[src/rtl/des_pkg.sv]
// DES round sequencer shared types and constants.
// Also holds the S-box tables and their lookup helper.
package des_pkg;

  localparam int NUM_ROUNDS = 16;
  localparam int HALF_W     = 32;
  localparam int SUBKEY_W   = 48;

  typedef enum logic [1:0] {
    IDLE = 2'd0,
    RUN  = 2'd1,
    DONE = 2'd2
  } state_e;

  // One 256-bit word per box: nibble 0 (row 0, col 0) at the MSB.
  localparam logic [0:7][255:0] SBOX = {
    256'hE4D12FB83A6C5907_0F74E2D1A6CB9538_41E8D62BFC973A50_FC8249175B3EA06D,
    256'hF18E6B34972DC05A_3D47F28EC01A69B5_0E7BA4D158C6932F_D8A13F42B67C05E9,
    256'hA09E63F51DC7B428_D709346A285ECBF1_D6498F30B12C5AE7_1AD069874FE3B52C,
    256'h7DE3069A1285BC4F_D8B56F03472C1AE9_A690CB7DF13E5284_3F06A1D8945BC72E,
    256'h2C417AB6853FD0E9_EB2C47D150FA3986_421BAD78F9C5630E_B8C71E2D6F09A453,
    256'hC1AF92680D34E75B_AF427C9561DE0B38_9EF528C3704A1DB6_432C95FABE17608D,
    256'h4B2EF08D3C975A61_D0B7491AE35C2F86_14BDC37EAF680592_6BD814A7950FE23C,
    256'hD2846FB1A93E50C7_1FD8A374C56B0E92_7B419CE206ADF358_21E74A8DFC90356B
  };

  function automatic logic [3:0] sbox_lookup(
    input logic [255:0] tab,
    input logic [5:0]   b
  );
    logic [255:0] t;
    t = tab << {b[5], b[0], b[4:1], 2'b00};
    return t[255:252];
  endfunction

endpackage

[src/rtl/des_round_sequencer_if.sv]
// Block-in / result-out handshake bundle
// for the DES round sequencer.
interface des_round_sequencer_if;
  import des_pkg::*;

  logic              in_valid;
  logic              in_ready;
  logic [HALF_W-1:0] in_left;
  logic [HALF_W-1:0] in_right;
  logic              decrypt;
  logic              out_valid;
  logic              out_ready;
  logic [HALF_W-1:0] out_left;
  logic [HALF_W-1:0] out_right;

  modport slave (
    input  in_valid, in_left, in_right, decrypt, out_ready,
    output in_ready, out_valid, out_left, out_right
  );

  modport master (
    output in_valid, in_left, in_right, decrypt, out_ready,
    input  in_ready, out_valid, out_left, out_right
  );

endinterface

[src/rtl/des_feistel.sv]
// DES f-function: expand, key mix, S-boxes, P permutation.
// Purely combinational; DES bit 1 is the MSB of each vector.
module des_feistel
  import des_pkg::*;
(
  input  logic [HALF_W-1:0]   r,
  input  logic [SUBKEY_W-1:0] k,
  output logic [HALF_W-1:0]   f
);

  logic [SUBKEY_W-1:0] e;
  logic [SUBKEY_W-1:0] x;
  logic [HALF_W-1:0]   s;

  assign e = {
    r[0], r[31:27],
    r[28:23], r[24:19],
    r[20:15], r[16:11],
    r[12:7], r[8:3],
    r[4:0], r[31]
  };

  assign x = e ^ k;

  for (genvar i = 0; i < 8; i++) begin : g_sbox
    assign s[31-4*i -: 4] = sbox_lookup(SBOX[i], x[47-6*i -: 6]);
  end

  assign f = {
    s[16], s[25], s[12], s[11],
    s[3],  s[20], s[4],  s[15],
    s[31], s[17], s[9],  s[6],
    s[27], s[14], s[1],  s[22],
    s[30], s[24], s[8],  s[18],
    s[0],  s[5],  s[29], s[23],
    s[13], s[19], s[2],  s[26],
    s[10], s[21], s[28], s[7]
  };

endmodule

[src/rtl/des_round_sequencer.sv]
// Iterative 16-round DES Feistel sequencer, one round per clock.
// Subkeys are fetched from an external store via key_idx.
module des_round_sequencer
  import des_pkg::*;
(
  input  logic                  clk,
  input  logic                  rst,
  des_round_sequencer_if.slave  bus,
  input  logic                  flush,
  output logic [3:0]            key_idx,
  input  logic [SUBKEY_W-1:0]   round_key,
  output logic                  busy
);

  state_e            st;
  logic [HALF_W-1:0] l_q;
  logic [HALF_W-1:0] r_q;
  logic [HALF_W-1:0] f_out;
  logic [3:0]        cnt;
  logic              mode;
  logic              accept;
  logic              last;

  // flush wins over the input handshake, so never offer ready then
  assign bus.in_ready  = (st == IDLE) && !rst && !flush;
  assign accept        = bus.in_valid && bus.in_ready;
  assign last          = cnt == 4'(NUM_ROUNDS - 1);

  assign bus.out_valid = st == DONE;
  assign bus.out_left  = (st == DONE) ? r_q : '0;
  assign bus.out_right = (st == DONE) ? l_q : '0;
  assign busy          = st == RUN;

  assign key_idx = (st != RUN) ? 4'h0 :
                   mode ? 4'(NUM_ROUNDS - 1) - cnt : cnt;

  des_feistel u_feistel (
    .r (r_q),
    .k (round_key),
    .f (f_out)
  );

  always_ff @(posedge clk or posedge rst) begin
    if (rst) begin
      st   <= IDLE;
      l_q  <= '0;
      r_q  <= '0;
      cnt  <= '0;
      mode <= 1'b0;
    end else if (flush) begin
      st  <= IDLE;
      l_q <= '0;
      r_q <= '0;
      cnt <= '0;
    end else begin
      unique case (st)
        IDLE: begin
          if (accept) begin
            l_q  <= bus.in_left;
            r_q  <= bus.in_right;
            mode <= bus.decrypt;
            cnt  <= '0;
            st   <= RUN;
          end
        end
        RUN: begin
          l_q <= r_q;
          r_q <= l_q ^ f_out;
          // cnt parks at its terminal value instead of wrapping
          if (last) st <= DONE;
          else      cnt <= cnt + 4'd1;
        end
        DONE: begin
          if (bus.out_ready) st <= IDLE;
        end
        default: st <= IDLE;
      endcase
    end
  end

endmodule

[src/flat_wrapper.sv]
// flat-port wrapper written by rule: the top's interface ports become plain ports
module des_round_sequencer_flat import des_pkg::*;
  (clk, rst, flush, key_idx, round_key, busy, bus_in_valid, bus_in_left, bus_in_right, bus_decrypt, bus_out_ready, bus_in_ready, bus_out_valid, bus_out_left, bus_out_right);
  des_round_sequencer_if bus_i ();
  input  logic clk;
  input  logic rst;
  input  logic flush;
  output logic [3:0] key_idx;
  input  logic [SUBKEY_W-1:0] round_key;
  output logic busy;
  input wire logic [$bits(bus_i.in_valid)-1:0] bus_in_valid;
  input wire logic [$bits(bus_i.in_left)-1:0] bus_in_left;
  input wire logic [$bits(bus_i.in_right)-1:0] bus_in_right;
  input wire logic [$bits(bus_i.decrypt)-1:0] bus_decrypt;
  input wire logic [$bits(bus_i.out_ready)-1:0] bus_out_ready;
  output wire logic [$bits(bus_i.in_ready)-1:0] bus_in_ready;
  output wire logic [$bits(bus_i.out_valid)-1:0] bus_out_valid;
  output wire logic [$bits(bus_i.out_left)-1:0] bus_out_left;
  output wire logic [$bits(bus_i.out_right)-1:0] bus_out_right;
  assign bus_i.in_valid = bus_in_valid;
  assign bus_i.in_left = bus_in_left;
  assign bus_i.in_right = bus_in_right;
  assign bus_i.decrypt = bus_decrypt;
  assign bus_i.out_ready = bus_out_ready;
  assign bus_in_ready = bus_i.in_ready;
  assign bus_out_valid = bus_i.out_valid;
  assign bus_out_left = bus_i.out_left;
  assign bus_out_right = bus_i.out_right;
  des_round_sequencer u_core (.clk(clk), .rst(rst), .bus(bus_i), .flush(flush), .key_idx(key_idx), .round_key(round_key), .busy(busy));
endmodule
[config.mk]
export PLATFORM = ihp-sg13g2
export DESIGN_NAME = des_round_sequencer_flat
export DESIGN_NICKNAME = d
export VERILOG_FILES = /design/src/rtl/des_pkg.sv /design/src/rtl/des_round_sequencer_if.sv /design/src/rtl/des_feistel.sv /design/src/rtl/des_round_sequencer.sv /design/src/flat_wrapper.sv
export SDC_FILE = /design/constraint.sdc
export NUM_CORES = 1
export LEC_CHECK = 0
export BUFFER_PORTS_ARGS = -buffer_cell sg13g2_buf_2
export CAP_MARGIN = 20
export CORE_MARGIN = 22
export CORE_UTILIZATION = 35
export DETAILED_ROUTE_END_ITERATION = 7
export GPL_TIMING_DRIVEN = 0
export SYNTH_ARGS = -nofsm -noshare
export SYNTH_HDL_FRONTEND = slang
export SYNTH_SLANG_ARGS = --single-unit
[constraint.sdc]
create_clock -name clk -period 3.2 [get_ports clk]
set_clock_uncertainty 0.05 [all_clocks]
set_input_delay 0.32 -clock clk [delete_from_list [all_inputs] [get_ports clk]]
set_output_delay 0.32 -clock clk [all_outputs]
set_load 0.005 [all_outputs]
[ihp-sg13g2_excerpts/config.mk]
# Some lines of ihp-sg13g2/config.mk
# The design's config.mk overrides what is set with ?=.
export DONT_USE_CELLS += \
sg13g2_lgcp_1 \
sg13g2_sighold \
sg13g2_slgcp_1 \
sg13g2_dfrbp_2
export CORE_MARGIN ?= 17.5
export PLACE_DENSITY ?= 0.65
export MIN_ROUTING_LAYER    ?= Metal2
export MAX_ROUTING_LAYER    ?= Metal5
[ihp-sg13g2_excerpts/tech.lef]
# Some lines of ihp-sg13g2/lef/sg13g2_tech.lef
LAYER Metal2
  TYPE ROUTING ;
  DIRECTION VERTICAL ;
  PITCH 0.48 ;
  WIDTH 0.20 ;
END Metal2
LAYER Metal3
  TYPE ROUTING ;
  DIRECTION HORIZONTAL ;
  PITCH 0.42 ;
  WIDTH 0.20 ;
END Metal3
LAYER Metal4
  TYPE ROUTING ;
  DIRECTION VERTICAL ;
  PITCH 0.48 ;
  WIDTH 0.20 ;
END Metal4
LAYER Metal5
  TYPE ROUTING ;
  DIRECTION HORIZONTAL ;
  PITCH 0.42 ;
  WIDTH 0.20 ;
END Metal5
# Some lines of ihp-sg13g2/lef/sg13g2_stdcell.lef
SITE CoreSite
  CLASS CORE ;
  SIZE 0.48 BY 3.78 ;
END CoreSite
[ihp-sg13g2_excerpts/setRC.tcl]
# Some lines of ihp-sg13g2/setRC.tcl
# kohm/um and pF/um, for estimates until the routed wires are extracted.
set_layer_rc -layer Metal2 -resistance 2.53519E-03 -capacitance 1.69121E-04
set_layer_rc -layer Metal3 -resistance 1.54329E-03 -capacitance 1.82832E-04
set_layer_rc -layer Metal4 -resistance 6.31424E-04 -capacitance 1.66454E-04
set_layer_rc -layer Metal5 -resistance 6.84051E-04 -capacitance 8.57431E-05
set_wire_rc -signal -resistance 2.07259E-03 -capacitance 1.73072E-04
set_wire_rc -clock -resistance 2.48603E-03 -capacitance 1.44812E-04
[ihp-sg13g2_excerpts/cells.lib]
/* An excerpt, not the whole library; the values are those that the flow read. It holds, for a
   selection of cell families, the type with the most total area after synthesis of run 1. Some
   cells of the worst setup path after synthesis of run 1 are included. Delay tables are given for
   some arcs of that path, cut to the rows and columns near its slews and loads. Where several
   tables fit an arc's edges, the slowest sets its delay; tables that set no delay on this path are
   left out. Other cells, attributes and tables are omitted. */
/* ihp-sg13g2/lib/sg13g2_stdcell_typ_1p20V_25C.lib */
library (sg13g2_stdcell_typ_1p20V_25C) {
  delay_model : table_lookup;
  capacitive_load_unit (1,pf);
  leakage_power_unit : "1pW";
  time_unit : "1ns";
  voltage_unit : "1V";
  nom_temperature : 25;
  nom_voltage : 1.2;
  operating_conditions (sg13g2_stdcell_typ_1p20V_25C) {
    process : 1;
    temperature : 25;
    voltage : 1.2;
  }
  lu_table_template (TIMING_DELAY_7x7ds1) {
    variable_1 : input_net_transition;
    variable_2 : total_output_net_capacitance;
  }
  cell (sg13g2_a21oi_1) {
    area : 9.072;
    cell_leakage_power : 114.477;
    pin (Y) {
      direction : "output";
      function : "!((A1*A2)+B1)";
      timing () {
        related_pin : "A1";
        timing_sense : negative_unate;
        timing_type : combinational;
        cell_fall (TIMING_DELAY_7x7ds1) {
          index_1 ("1.263, 2.5074");
          index_2 ("0.001, 0.0234, 0.039");
          values ( \
            "0.194549, 0.483526, 0.615471", \
            "0.256659, 0.649864, 0.832757" \
          );
        }
      }
    }
    pin (A1) {
      direction : "input";
      capacitance : 0.00301392;
    }
    pin (A2) {
      direction : "input";
      capacitance : 0.00304949;
    }
    pin (B1) {
      direction : "input";
      capacitance : 0.00287829;
    }
  }
  cell (sg13g2_a22oi_1) {
    area : 10.8486;
    pin (Y) {
      direction : "output";
      function : "!((A1*A2)+(B1*B2))";
      timing () {
        related_pin : "B1";
        timing_sense : negative_unate;
        timing_type : combinational;
        when : "(A1 * !A2)";
        cell_fall (TIMING_DELAY_7x7ds1) {
          index_1 ("0.0966, 0.174");
          index_2 ("0.001, 0.0234");
          values ( \
            "0.0650739, 0.169775", \
            "0.0807496, 0.201356" \
          );
        }
      }
    }
    pin (A1) {
      direction : "input";
      capacitance : 0.00310361;
    }
    pin (A2) {
      direction : "input";
      capacitance : 0.00309569;
    }
    pin (B1) {
      direction : "input";
      capacitance : 0.00303787;
    }
    pin (B2) {
      direction : "input";
      capacitance : 0.00301539;
    }
  }
  cell (sg13g2_buf_1) {
    area : 7.2576;
    pin (X) {
      direction : "output";
      function : "A";
      timing () {
        related_pin : "A";
        timing_sense : positive_unate;
        timing_type : combinational;
        cell_rise (TIMING_DELAY_7x7ds1) {
          index_1 ("0.174, 0.3294");
          index_2 ("0.0234, 0.039");
          values ( \
            "0.170779, 0.214343", \
            "0.202704, 0.246186" \
          );
        }
      }
    }
    pin (A) {
      direction : "input";
      capacitance : 0.00226339;
    }
  }
  cell (sg13g2_dfrbpq_1) {
    area : 48.9888;
    cell_leakage_power : 510.516;
    pin (Q) {
      direction : "output";
      function : "IQ";
    }
    pin (CLK) {
      direction : "input";
      capacitance : 0.00276968;
    }
    pin (D) {
      direction : "input";
      capacitance : 0.00141962;
    }
    pin (RESET_B) {
      direction : "input";
      capacitance : 0.00508666;
    }
    ff (IQ,IQN) {
      clear : "RESET_B'";
      clocked_on : "CLK";
      next_state : "D";
    }
  }
  cell (sg13g2_inv_1) {
    area : 5.4432;
    pin (Y) {
      direction : "output";
      function : "!(A)";
      timing () {
        related_pin : "A";
        timing_sense : negative_unate;
        timing_type : combinational;
        cell_rise (TIMING_DELAY_7x7ds1) {
          index_1 ("0.0186, 0.0966, 0.174");
          index_2 ("0.001, 0.0234, 0.039, 0.0648, 0.108, 0.18, 0.3");
          values ( \
            "0.0205647, 0.0848969, 0.128137, 0.199515, 0.318905, 0.518173, 0.849492", \
            "0.0398334, 0.127379, 0.172342, 0.243951, 0.363448, 0.563548, 0.894211", \
            "0.0494593, 0.16103, 0.211237, 0.285953, 0.405855, 0.604919, 0.93662" \
          );
        }
      }
    }
    pin (A) {
      direction : "input";
      capacitance : 0.00286745;
    }
  }
  cell (sg13g2_mux2_1) {
    area : 18.144;
    cell_leakage_power : 246.339;
    pin (X) {
      direction : "output";
      function : "(!S*A0)+(S*A1)";
    }
    pin (A0) {
      direction : "input";
      capacitance : 0.00278055;
    }
    pin (A1) {
      direction : "input";
      capacitance : 0.00288461;
    }
    pin (S) {
      direction : "input";
      capacitance : 0.00505031;
    }
  }
  cell (sg13g2_nor3_1) {
    area : 9.072;
    pin (Y) {
      direction : "output";
      function : "!(A+B+C)";
      timing () {
        related_pin : "C";
        timing_sense : negative_unate;
        timing_type : combinational;
        cell_rise (TIMING_DELAY_7x7ds1) {
          index_1 ("0.0966, 0.174, 0.3294");
          index_2 ("0.001, 0.0234");
          values ( \
            "0.079928, 0.28532", \
            "0.0963977, 0.315647", \
            "0.11943, 0.375461" \
          );
        }
      }
    }
    pin (A) {
      direction : "input";
      capacitance : 0.00301098;
    }
    pin (B) {
      direction : "input";
      capacitance : 0.00302226;
    }
    pin (C) {
      direction : "input";
      capacitance : 0.00289876;
    }
  }
  cell (sg13g2_o21ai_1) {
    area : 9.072;
    cell_leakage_power : 126.64;
    pin (Y) {
      direction : "output";
      function : "!((A1+A2)*B1)";
    }
    pin (A1) {
      direction : "input";
      capacitance : 0.00337155;
    }
    pin (A2) {
      direction : "input";
      capacitance : 0.0033406;
    }
    pin (B1) {
      direction : "input";
      capacitance : 0.00320963;
    }
  }
  cell (sg13g2_xnor2_1) {
    area : 14.5152;
    cell_leakage_power : 194.767;
    pin (Y) {
      direction : "output";
      function : "!(A^B)";
    }
    pin (A) {
      direction : "input";
      capacitance : 0.00562179;
    }
    pin (B) {
      direction : "input";
      capacitance : 0.00508831;
    }
  }
}
# Use of the excerpt's cells after synthesis of run 1
# cell_type n area_um2
set synth_cell_usage {}
lappend synth_cell_usage {dfrbpq_1 71 3478.2}
lappend synth_cell_usage {o21ai_1 159 1442.4}
lappend synth_cell_usage {xnor2_1 90 1306.4}
lappend synth_cell_usage {a21oi_1 129 1170.3}
lappend synth_cell_usage {mux2_1 54 979.8}
lappend synth_cell_usage {a22oi_1 88 954.7}
lappend synth_cell_usage {buf_1 79 573.4}
lappend synth_cell_usage {nor3_1 58 526.2}
lappend synth_cell_usage {inv_1 39 212.3}
lappend synth_cell_usage {{other types (21)} 722 7250.3}
lappend synth_cell_usage {total 1489 17893.9}

# Worst setup path after synthesis of run 1, arc by arc
# No wires, ideal clock.
dict set report synth_path_start {
  path_kind {input-to-reg}
  port_arrival_ns 0.3200
}
# cell_type arc edges in_slew_ns fanout load_pF cell_delay_ns t_out_ns
set synth_arcs {}
lappend synth_arcs {inv_1 {A to Y} {fall to rise} 0.0000 72 0.3648 1.0180 1.3380}
lappend synth_arcs {a21oi_1 {A1 to Y} {rise to fall} 1.4722 3 0.0088 0.3120 1.6499}
lappend synth_arcs {nor3_1 {C to Y} {fall to rise} 0.2599 6 0.0164 0.2739 1.9238}
lappend synth_arcs {buf_1 {A to X} {rise to rise} 0.2650 10 0.0315 0.2120 2.1359}
lappend synth_arcs {a22oi_1 {B1 to Y} {rise to fall} 0.1378 1 0.0028 0.0826 2.2185}
lappend synth_arcs {inv_1 {A to Y} {fall to rise} 0.0618 1 0.0014 0.0326 2.2511}
dict set report synth_path_end {
  arrival_ns 2.2511
  required_ns 3.0332
  slack_ns 0.7821
}

==> results.md, run 1 <==
* DIE AREA at 0.0730 mm²
* RSZ-0062 raised after global routing: false
* Core area at 0.0503 mm²
* Main synth FF type: dfrbpq_1
* WHS at 161 ps
* Worst Hold Class: in -> reg
* # IOs at 189
* Post-synthesis sequential area ratio at 19.4%
* WL final at 67,400 µm
* Starting density of the core at 35.6%
* Max-slew violations at 0
* Post-synthesis register bit count at 71
* Slew Limit Headroom at 74.4%
* Peak VDD IR at 0.00625 V
* Clock sinks at 71
* Worst path top cell family by delay: buffers and inverters
* GRT Residual Overflow at 0
* Kind of critical path: in -> reg
* Crit path launch type: primary input
* Most used cell, CP: buf_1
* Final Setup Violations at 0
* Maximum clock insertion buffer count at 2
* Final Cell Area at 0.0215 mm²
* Antenna viol nets, final at 0
* Max Cap Viol at 0
* Gate Count Post-Synth at 1,489
* Required @ worst endpoint at 3330 ps
* CTS HTree Levels at 4
* # fillers at 3,261
* Largest net degree at the start of global routing at 17
* Placement Rows at 59
* Final hold viol count at 0
* Largest cells by area after synthesis: dfrbpq_1 19%, o21ai_1 8.1%, xnor2_1 7.3%
* Leakage power at 1900 nW
* Well Taps at 0
* Area fraction of the dominant cell type after synthesis at 19.4%
* Placed Area at 0.0207 mm²
* DR vias/cell at 7.22
* Port bufs at 187
* Data arrival, critical path at 2670 ps
* CTS tree: built
* Most common cell after layout, fill and taps aside: buf_2
* Post-Syn Area per Cell at 12.0 µm²
* First-pass GRT wire length at 97,300 µm
* Max Clk Rate at 0.394 GHz
* Post-CTS Setup Inserts at 0
* Antenna Cells at 0
* Tcrit/Tclk final at 79.4%
* Most frequent cells in the layout: 285 x buf_2, 236 x buf_1, 159 x o21ai_1, 129 x a21oi_1, 111 x nor2_1
* Max-fanout violation count at 1
* TritonCTS Buffers at 17
* Placer Congestion at 0.566
* DPL Wire Length at 54,700 µm
* Cell Chain, Critical Path: buf_2 > inv_1 > buf_1 > buf_1 > buf_1 > a21oi_1 > nor3_1 > buf_1 > buf_1 > a22oi_1 > inv_1
* Die Ht at 270 µm
* Root buf cell: buf_8
* Synthesized Nets at 1,607
* Crit-path max FO at 8
* Fraction of layout cells with a size suffix above 1 at 17.2%
* Crit path capture type: flop
* Clock latency on the worst-skew pair at 300 ps
* CP bufs+invs at 8
* Failing checks: fanout limit
* Clock transition at path regs at 30 ps
* DRC errors left at 0
* WL/cell at 36.2 µm
* Yosys cell types at 30
* Detailed Routing Iterations Pass 1 at 5
* Power per Cell Area at 232 mW/mm²
* Antenna violations before repair at 0
* Vias in the first global route at 12,600
* Worst slew pin tran at 642 ps
* Outcome: finished with violations
* CTS Hold Bufs at 0
* Total Routing Usage GR at 11.9%
* Chip width at 270 µm
* Area growth syn-to-layout at 20.3%
* Number of DRC markers in iteration 0 at 1,578
* Slowest CP cell: nor3_1
* Synthesized area at 0.0179 mm²
* Max stage delay on crit path at 530 ps
* Post_cts resized at 0
* Synth area leader: dfrbpq_1
* Yosys Warn Count at 1
* Final worst path period need at 2540 ps
* Final Net Count at 1,970
* Vias at 13,400
==> per-layer routing <==
layer   routed length, µm  global-route usage, %  vias to the layer above
Metal1                  -                      -                     6113
Metal2              29400                   28.2                     6184
Metal3              29800                   18.7                     1066
Metal4               7700                   1.67                       66
Metal5                442                 0.0708                        -
==> logic make-up after synthesis <==
logic type                synth area share (%)
and+or+nand+nor                           26.5
buffers and inverters                     11.0
muxes                                     5.48
AOI/OAI and AO/OA                         25.7
DFF                                       19.4
xor gates and xnor gates                  11.8
==> cell type report <==
class                           instances  area (µm²)  share of cell area, %
Clock buffer                           17         749                   3.48
Inverter                               39         212                  0.986
Sequential cell                        71        3480                   16.2
Buffer                                194        1760                   8.19
Multi-Input combinational cell       1185       12400                   57.8
Timing Repair Buffer                  344        2840                   13.2
Clock inverter                          9        49.0                  0.228
==> flip-flops by register name (all words and copies together) (netlist names) <==
signal / count
u_core.l_q: 32
u_core.r_q: 32
u_core.cnt: 4
u_core.st: 2
u_core.mode: 1
==> metrics by stage <==
step	setup slack, ps	utilization (%)	std cells	TNS, ps	total power, mW
2_1_floorplan	782	-	1489	0	3.06
3_3_place_gp	-427	38.9	1676	-13890	3.63
3_5_place_dp	442	41.2	1833	0	3.81
4_1_cts	740	42.8	1859	0	4.92
5_1_grt	611	42.8	1859	0	5.24
6_report	660	42.8	1859	0	5.00
==> worst paths after layout <==
kind                                from        endpoint  slack [ps]  cells past startpoint
setup / recovery                     rst  u_core.l_q[23]         660                     11
hold / removal               bus_decrypt     u_core.mode         160                      2
setup reg to reg            u_core.st[1]   u_core.cnt[3]         840                     11
hold reg to reg            u_core.cnt[2]   u_core.cnt[2]         270                      2
max in group asynchronous            rst  u_core.l_q[16]        1910                      5
min in group asynchronous            rst   u_core.l_q[9]         550                      3
==> power breakdown <==
| part | switching [mW] | internal (mW) |
|---|---|---|
| sequential | 0.0302 | 1.32 |
| clock | 0.355 | 0.757 |
| combinational | 1.58 | 0.959 |
==> synth_stat cells (2+ instances only) <==
cell,number
and2_1,72
nand3b_1,7
or4_1,6
buf_4,11
a221oi_1,53
xnor2_1,90
mux2_1,54
and3_1,5
a21oi_1,129
nor3_1,58
nand4_1,28
o21ai_1,159
a21o_1,20
buf_1,79
buf_2,98
and4_1,2
nor2b_1,3
a22oi_1,88
nand2b_1,21
or3_1,7
nand2_1,82
nor4_1,40
dfrbpq_1,71
nand3_1,92
buf_8,6
xor2_1,56
nor2_1,111
inv_1,39
No activity file was read; power rests on OpenSTA's default activity.
==> run 2: changes to the inputs <==
==> constraint.sdc (replaced) <==
create_clock -name clk -period 2.45 [get_ports clk]
set_clock_uncertainty 0.05 [all_clocks]
set_input_delay 0.245 -clock clk [delete_from_list [all_inputs] [get_ports clk]]
set_output_delay 0.245 -clock clk [all_outputs]
set_load 0.005 [all_outputs]
==> run 2 against run 1 <==
Die area is the same. Clock power up 31%. Total power increased by 31%. Global-route usage is the same. Register-to-register slack got worse by 620 ps. The flow still finishes with violations (fanout limit). Cell area is essentially flat. Setup slack got worse by 500 ps. Combinational power grew 30%. Via count fell by 0.13%. Core utilization is essentially flat. Final cell count did not move.
==> results.md, run 2 (same netlist as run 1, synthesis figures left out) <==
* Crit path capture type: output pin
* Detailed Routing Iterations Pass 1 at 7 (+2)
* TritonCTS Buffers at 17 (unchanged)
* DPL Wire Length at 54,700 µm (unchanged)
* Cell Chain, Critical Path: buf_1 > nor2b_1 > buf_1 > buf_1 > buf_1 > buf_1 > and2_1 > buf_2
* Starting density of the core at 35.6% (unchanged)
* # fillers at 3,258 (-0.092%)
* Kind of critical path: reg -> out
* Peak VDD IR at 0.00814 V (+30%)
* Most frequent cells in the layout: 287 x buf_2, 234 x buf_1, 159 x o21ai_1, 129 x a21oi_1, 111 x nor2_1
* Data arrival, critical path at 1990 ps (-680 ps)
* Final Net Count at 1,970 (unchanged)
* Final hold viol count at 0 (unchanged)
* RSZ-0062 raised after global routing: false
* Total Routing Usage GR at 11.9% (unchanged)
* Max-fanout violation count at 1 (unchanged)
* Worst hold stages at 2 (unchanged)
* Port bufs at 187 (unchanged)
* Max Cap Viol at 0 (unchanged)
* Core area at 0.0503 mm² (unchanged)
* GRT Residual Overflow at 0 (unchanged)
* WL Metal3 at 29,900 µm (+0.35%)
* Antenna Cells at 0 (unchanged)
* Worst path top cell family by delay: buffers and inverters
* Chip width at 270 µm (unchanged)
* Max Clk Rate at 0.437 GHz
* Clock transition at path regs at 30 ps (about the same)
* Fraction of layout cells with a size suffix above 1 at 17.4% (+0.16 points)
* Clock share of power at 22.2% (about the same)
* DR top layer: Metal5
* Well Taps at 0 (unchanged)
* Hold wc startpoint: bus_decrypt
* Max-slew violations at 0 (unchanged)
* Wl on Metal2 at 29,700 µm (+0.71%)
* Required @ worst endpoint at 2150 ps (-1180 ps)
* R2R Setup Slk at 220 ps (-620 ps)
* Slowest CP cell: buf_1
* Antenna violations before repair at 0 (unchanged)
* Worst Hold Class: in -> reg
* DRC errors left at 0 (unchanged)
* Most used cell, CP: buf_1
* Number of DRC markers in iteration 0 at 1,568 (-0.63%)
* First-pass GRT wire length at 97,300 µm (unchanged)
* Crit path launch type: flop
* Die Ht at 270 µm (unchanged)
* Total power at 6.53 mW (+31%)
* Net Sw Power at 2.56 mW (+31%)
* Power per Cell Area at 303 mW/mm² (+31%)
* Placer Congestion at 0.566 (unchanged)
* CP bufs+invs at 6 (-2)
* Crit-path max FO at 8 (unchanged)
* Failing checks: fanout limit
* Combinational share of power at 50.7% (about the same)
* CTS HTree Levels at 4 (unchanged)
* Wire length on Metal4 at 7480 µm (-2.8%)
* Maximum clock insertion buffer count at 2 (unchanged)
* Switching fraction of total power at 39.2% (about the same)
* Clock latency on the worst-skew pair at 300 ps (about the same)
* Outcome: finished with violations
* Area growth syn-to-layout at 20.4% (about the same)
* Vias at 13,400 (-0.13%)
* FF-to-FF End: u_core.cnt[3]
* Slew Limit Headroom at 80.7% (+6.3 points)
* Reg2Reg Depth at 11 (unchanged)
* Setup TNS at 0 ps (unchanged)
* Internal power at 3.97 mW (+31%)
* Final worst path period need at 2290 ps
* Leakage power at 1900 nW (about the same)
* Vias in the first global route at 12,600 (unchanged)
* Max stage delay on crit path at 270 ps (-260 ps)
* Tcrit/Tclk final at 93.3%
* WL final at 67,400 µm (about the same)
* Min-Delay Endpoint: u_core.mode
* # IOs at 189 (unchanged)
* Flop pwr share at 27.1% (about the same)
* WL/cell at 36.2 µm (about the same)
* Largest net degree at the start of global routing at 17 (unchanged)
* Root buf cell: buf_8
* Worst slew pin tran at 483 ps (-159 ps)
* DIE AREA at 0.0730 mm² (unchanged)
* DR vias/cell at 7.21 (-0.13%)
* Largest registers: u_core.l_q x32, u_core.r_q x32, u_core.cnt x4
* Clock sinks at 71 (unchanged)
* CTS tree: built
* Placement Rows at 59 (unchanged)
* Final Setup Violations at 0 (unchanged)
* Most common cell after layout, fill and taps aside: buf_2
* Antenna viol nets, final at 0 (unchanged)
* Reg-to-Reg Start: u_core.st[1]
==> run 2: changes by cell type in the layout (fill, tap and decap cells not counted) <==
| cell | delta |
|---|---|
| buf_2 | +2 |
| nor3_2 | +1 |
| nor3_1 | -1 |
| buf_1 | -2 |
==> run 2: worst max path at each step <==
stage | endpoint | startpoint | depth (start not counted)
2_1_floorplan | u_core.l_q[1] | rst | 6
3_3_place_gp | u_core.l_q[22] | rst | 7
3_5_place_dp | u_core.l_q[23] | rst | 11
4_1_cts | bus_out_left[22] | u_core.st[1] | 8
5_1_grt | bus_out_left[28] | u_core.st[1] | 8
6_report | bus_out_left[28] | u_core.st[1] | 8
==> run 2: repair_timing <==
item / CTS / global route
setup buffers: 0 / 0
gates resized for setup: 0 / 3
endpoints found under the setup margin: 0 / 16
hold buffers: 0 / 0
==> run 2: power groups by stage <==
stage / logic (mW) / clock network (mW) / registers, mW
6_report: 3.31 / 1.45 / 1.77
5_1_grt: 3.57 / 1.51 / 1.77
4_1_cts: 3.21 / 1.45 / 1.77
3_5_place_dp: 3.19 / 0 / 1.78
3_3_place_gp: 2.96 / 0 / 1.79
2_1_floorplan: 2.23 / 0 / 1.77
==> run 2: cell type report <==
type | instances | area, µm² | share of cell area, %
Inverter | 39 | 212 | 0.985
Sequential cell | 71 | 3480 | 16.1
Clock inverter | 9 | 49.0 | 0.227
Multi-Input combinational cell | 1185 | 12500 | 57.8
Timing Repair Buffer | 344 | 2840 | 13.2
Clock buffer | 17 | 749 | 3.48
Buffer | 194 | 1760 | 8.19
==> run 2: through the flow <==
stage                     hold WS, ps  util (%)  instances  cell area (µm²)  worst slack [ps]
final                            85.8      42.8       1859            21500               164
after global routing             62.4      42.8       1859            21500              8.77
after CTS                        62.3      42.8       1859            21500              64.5
after detailed placement          257      41.2       1833            20700              -233
after global placement            257      38.9       1676            19600             -1100
after floorplan                   231         -       1489            17900               107
==> run 2: routing by layer <==
metal / up-vias / global-route usage [%]
Metal5: - / 0.0708
Metal4: 33 / 1.67
Metal3: 1022 / 18.7
Metal2: 6247 / 28.2
Metal1: 6109 / -
==> run 2: worst reg2reg max path, stage by stage (launching register included) <==
cell      delay [ps]
dfrbpq_1         170
buf_1            130
nand2b_1         120
buf_2            120
buf_1            250
inv_1             90
nand2_1          140
buf_2            160
buf_1            310
buf_1            210
buf_2            220
a22oi_1          120
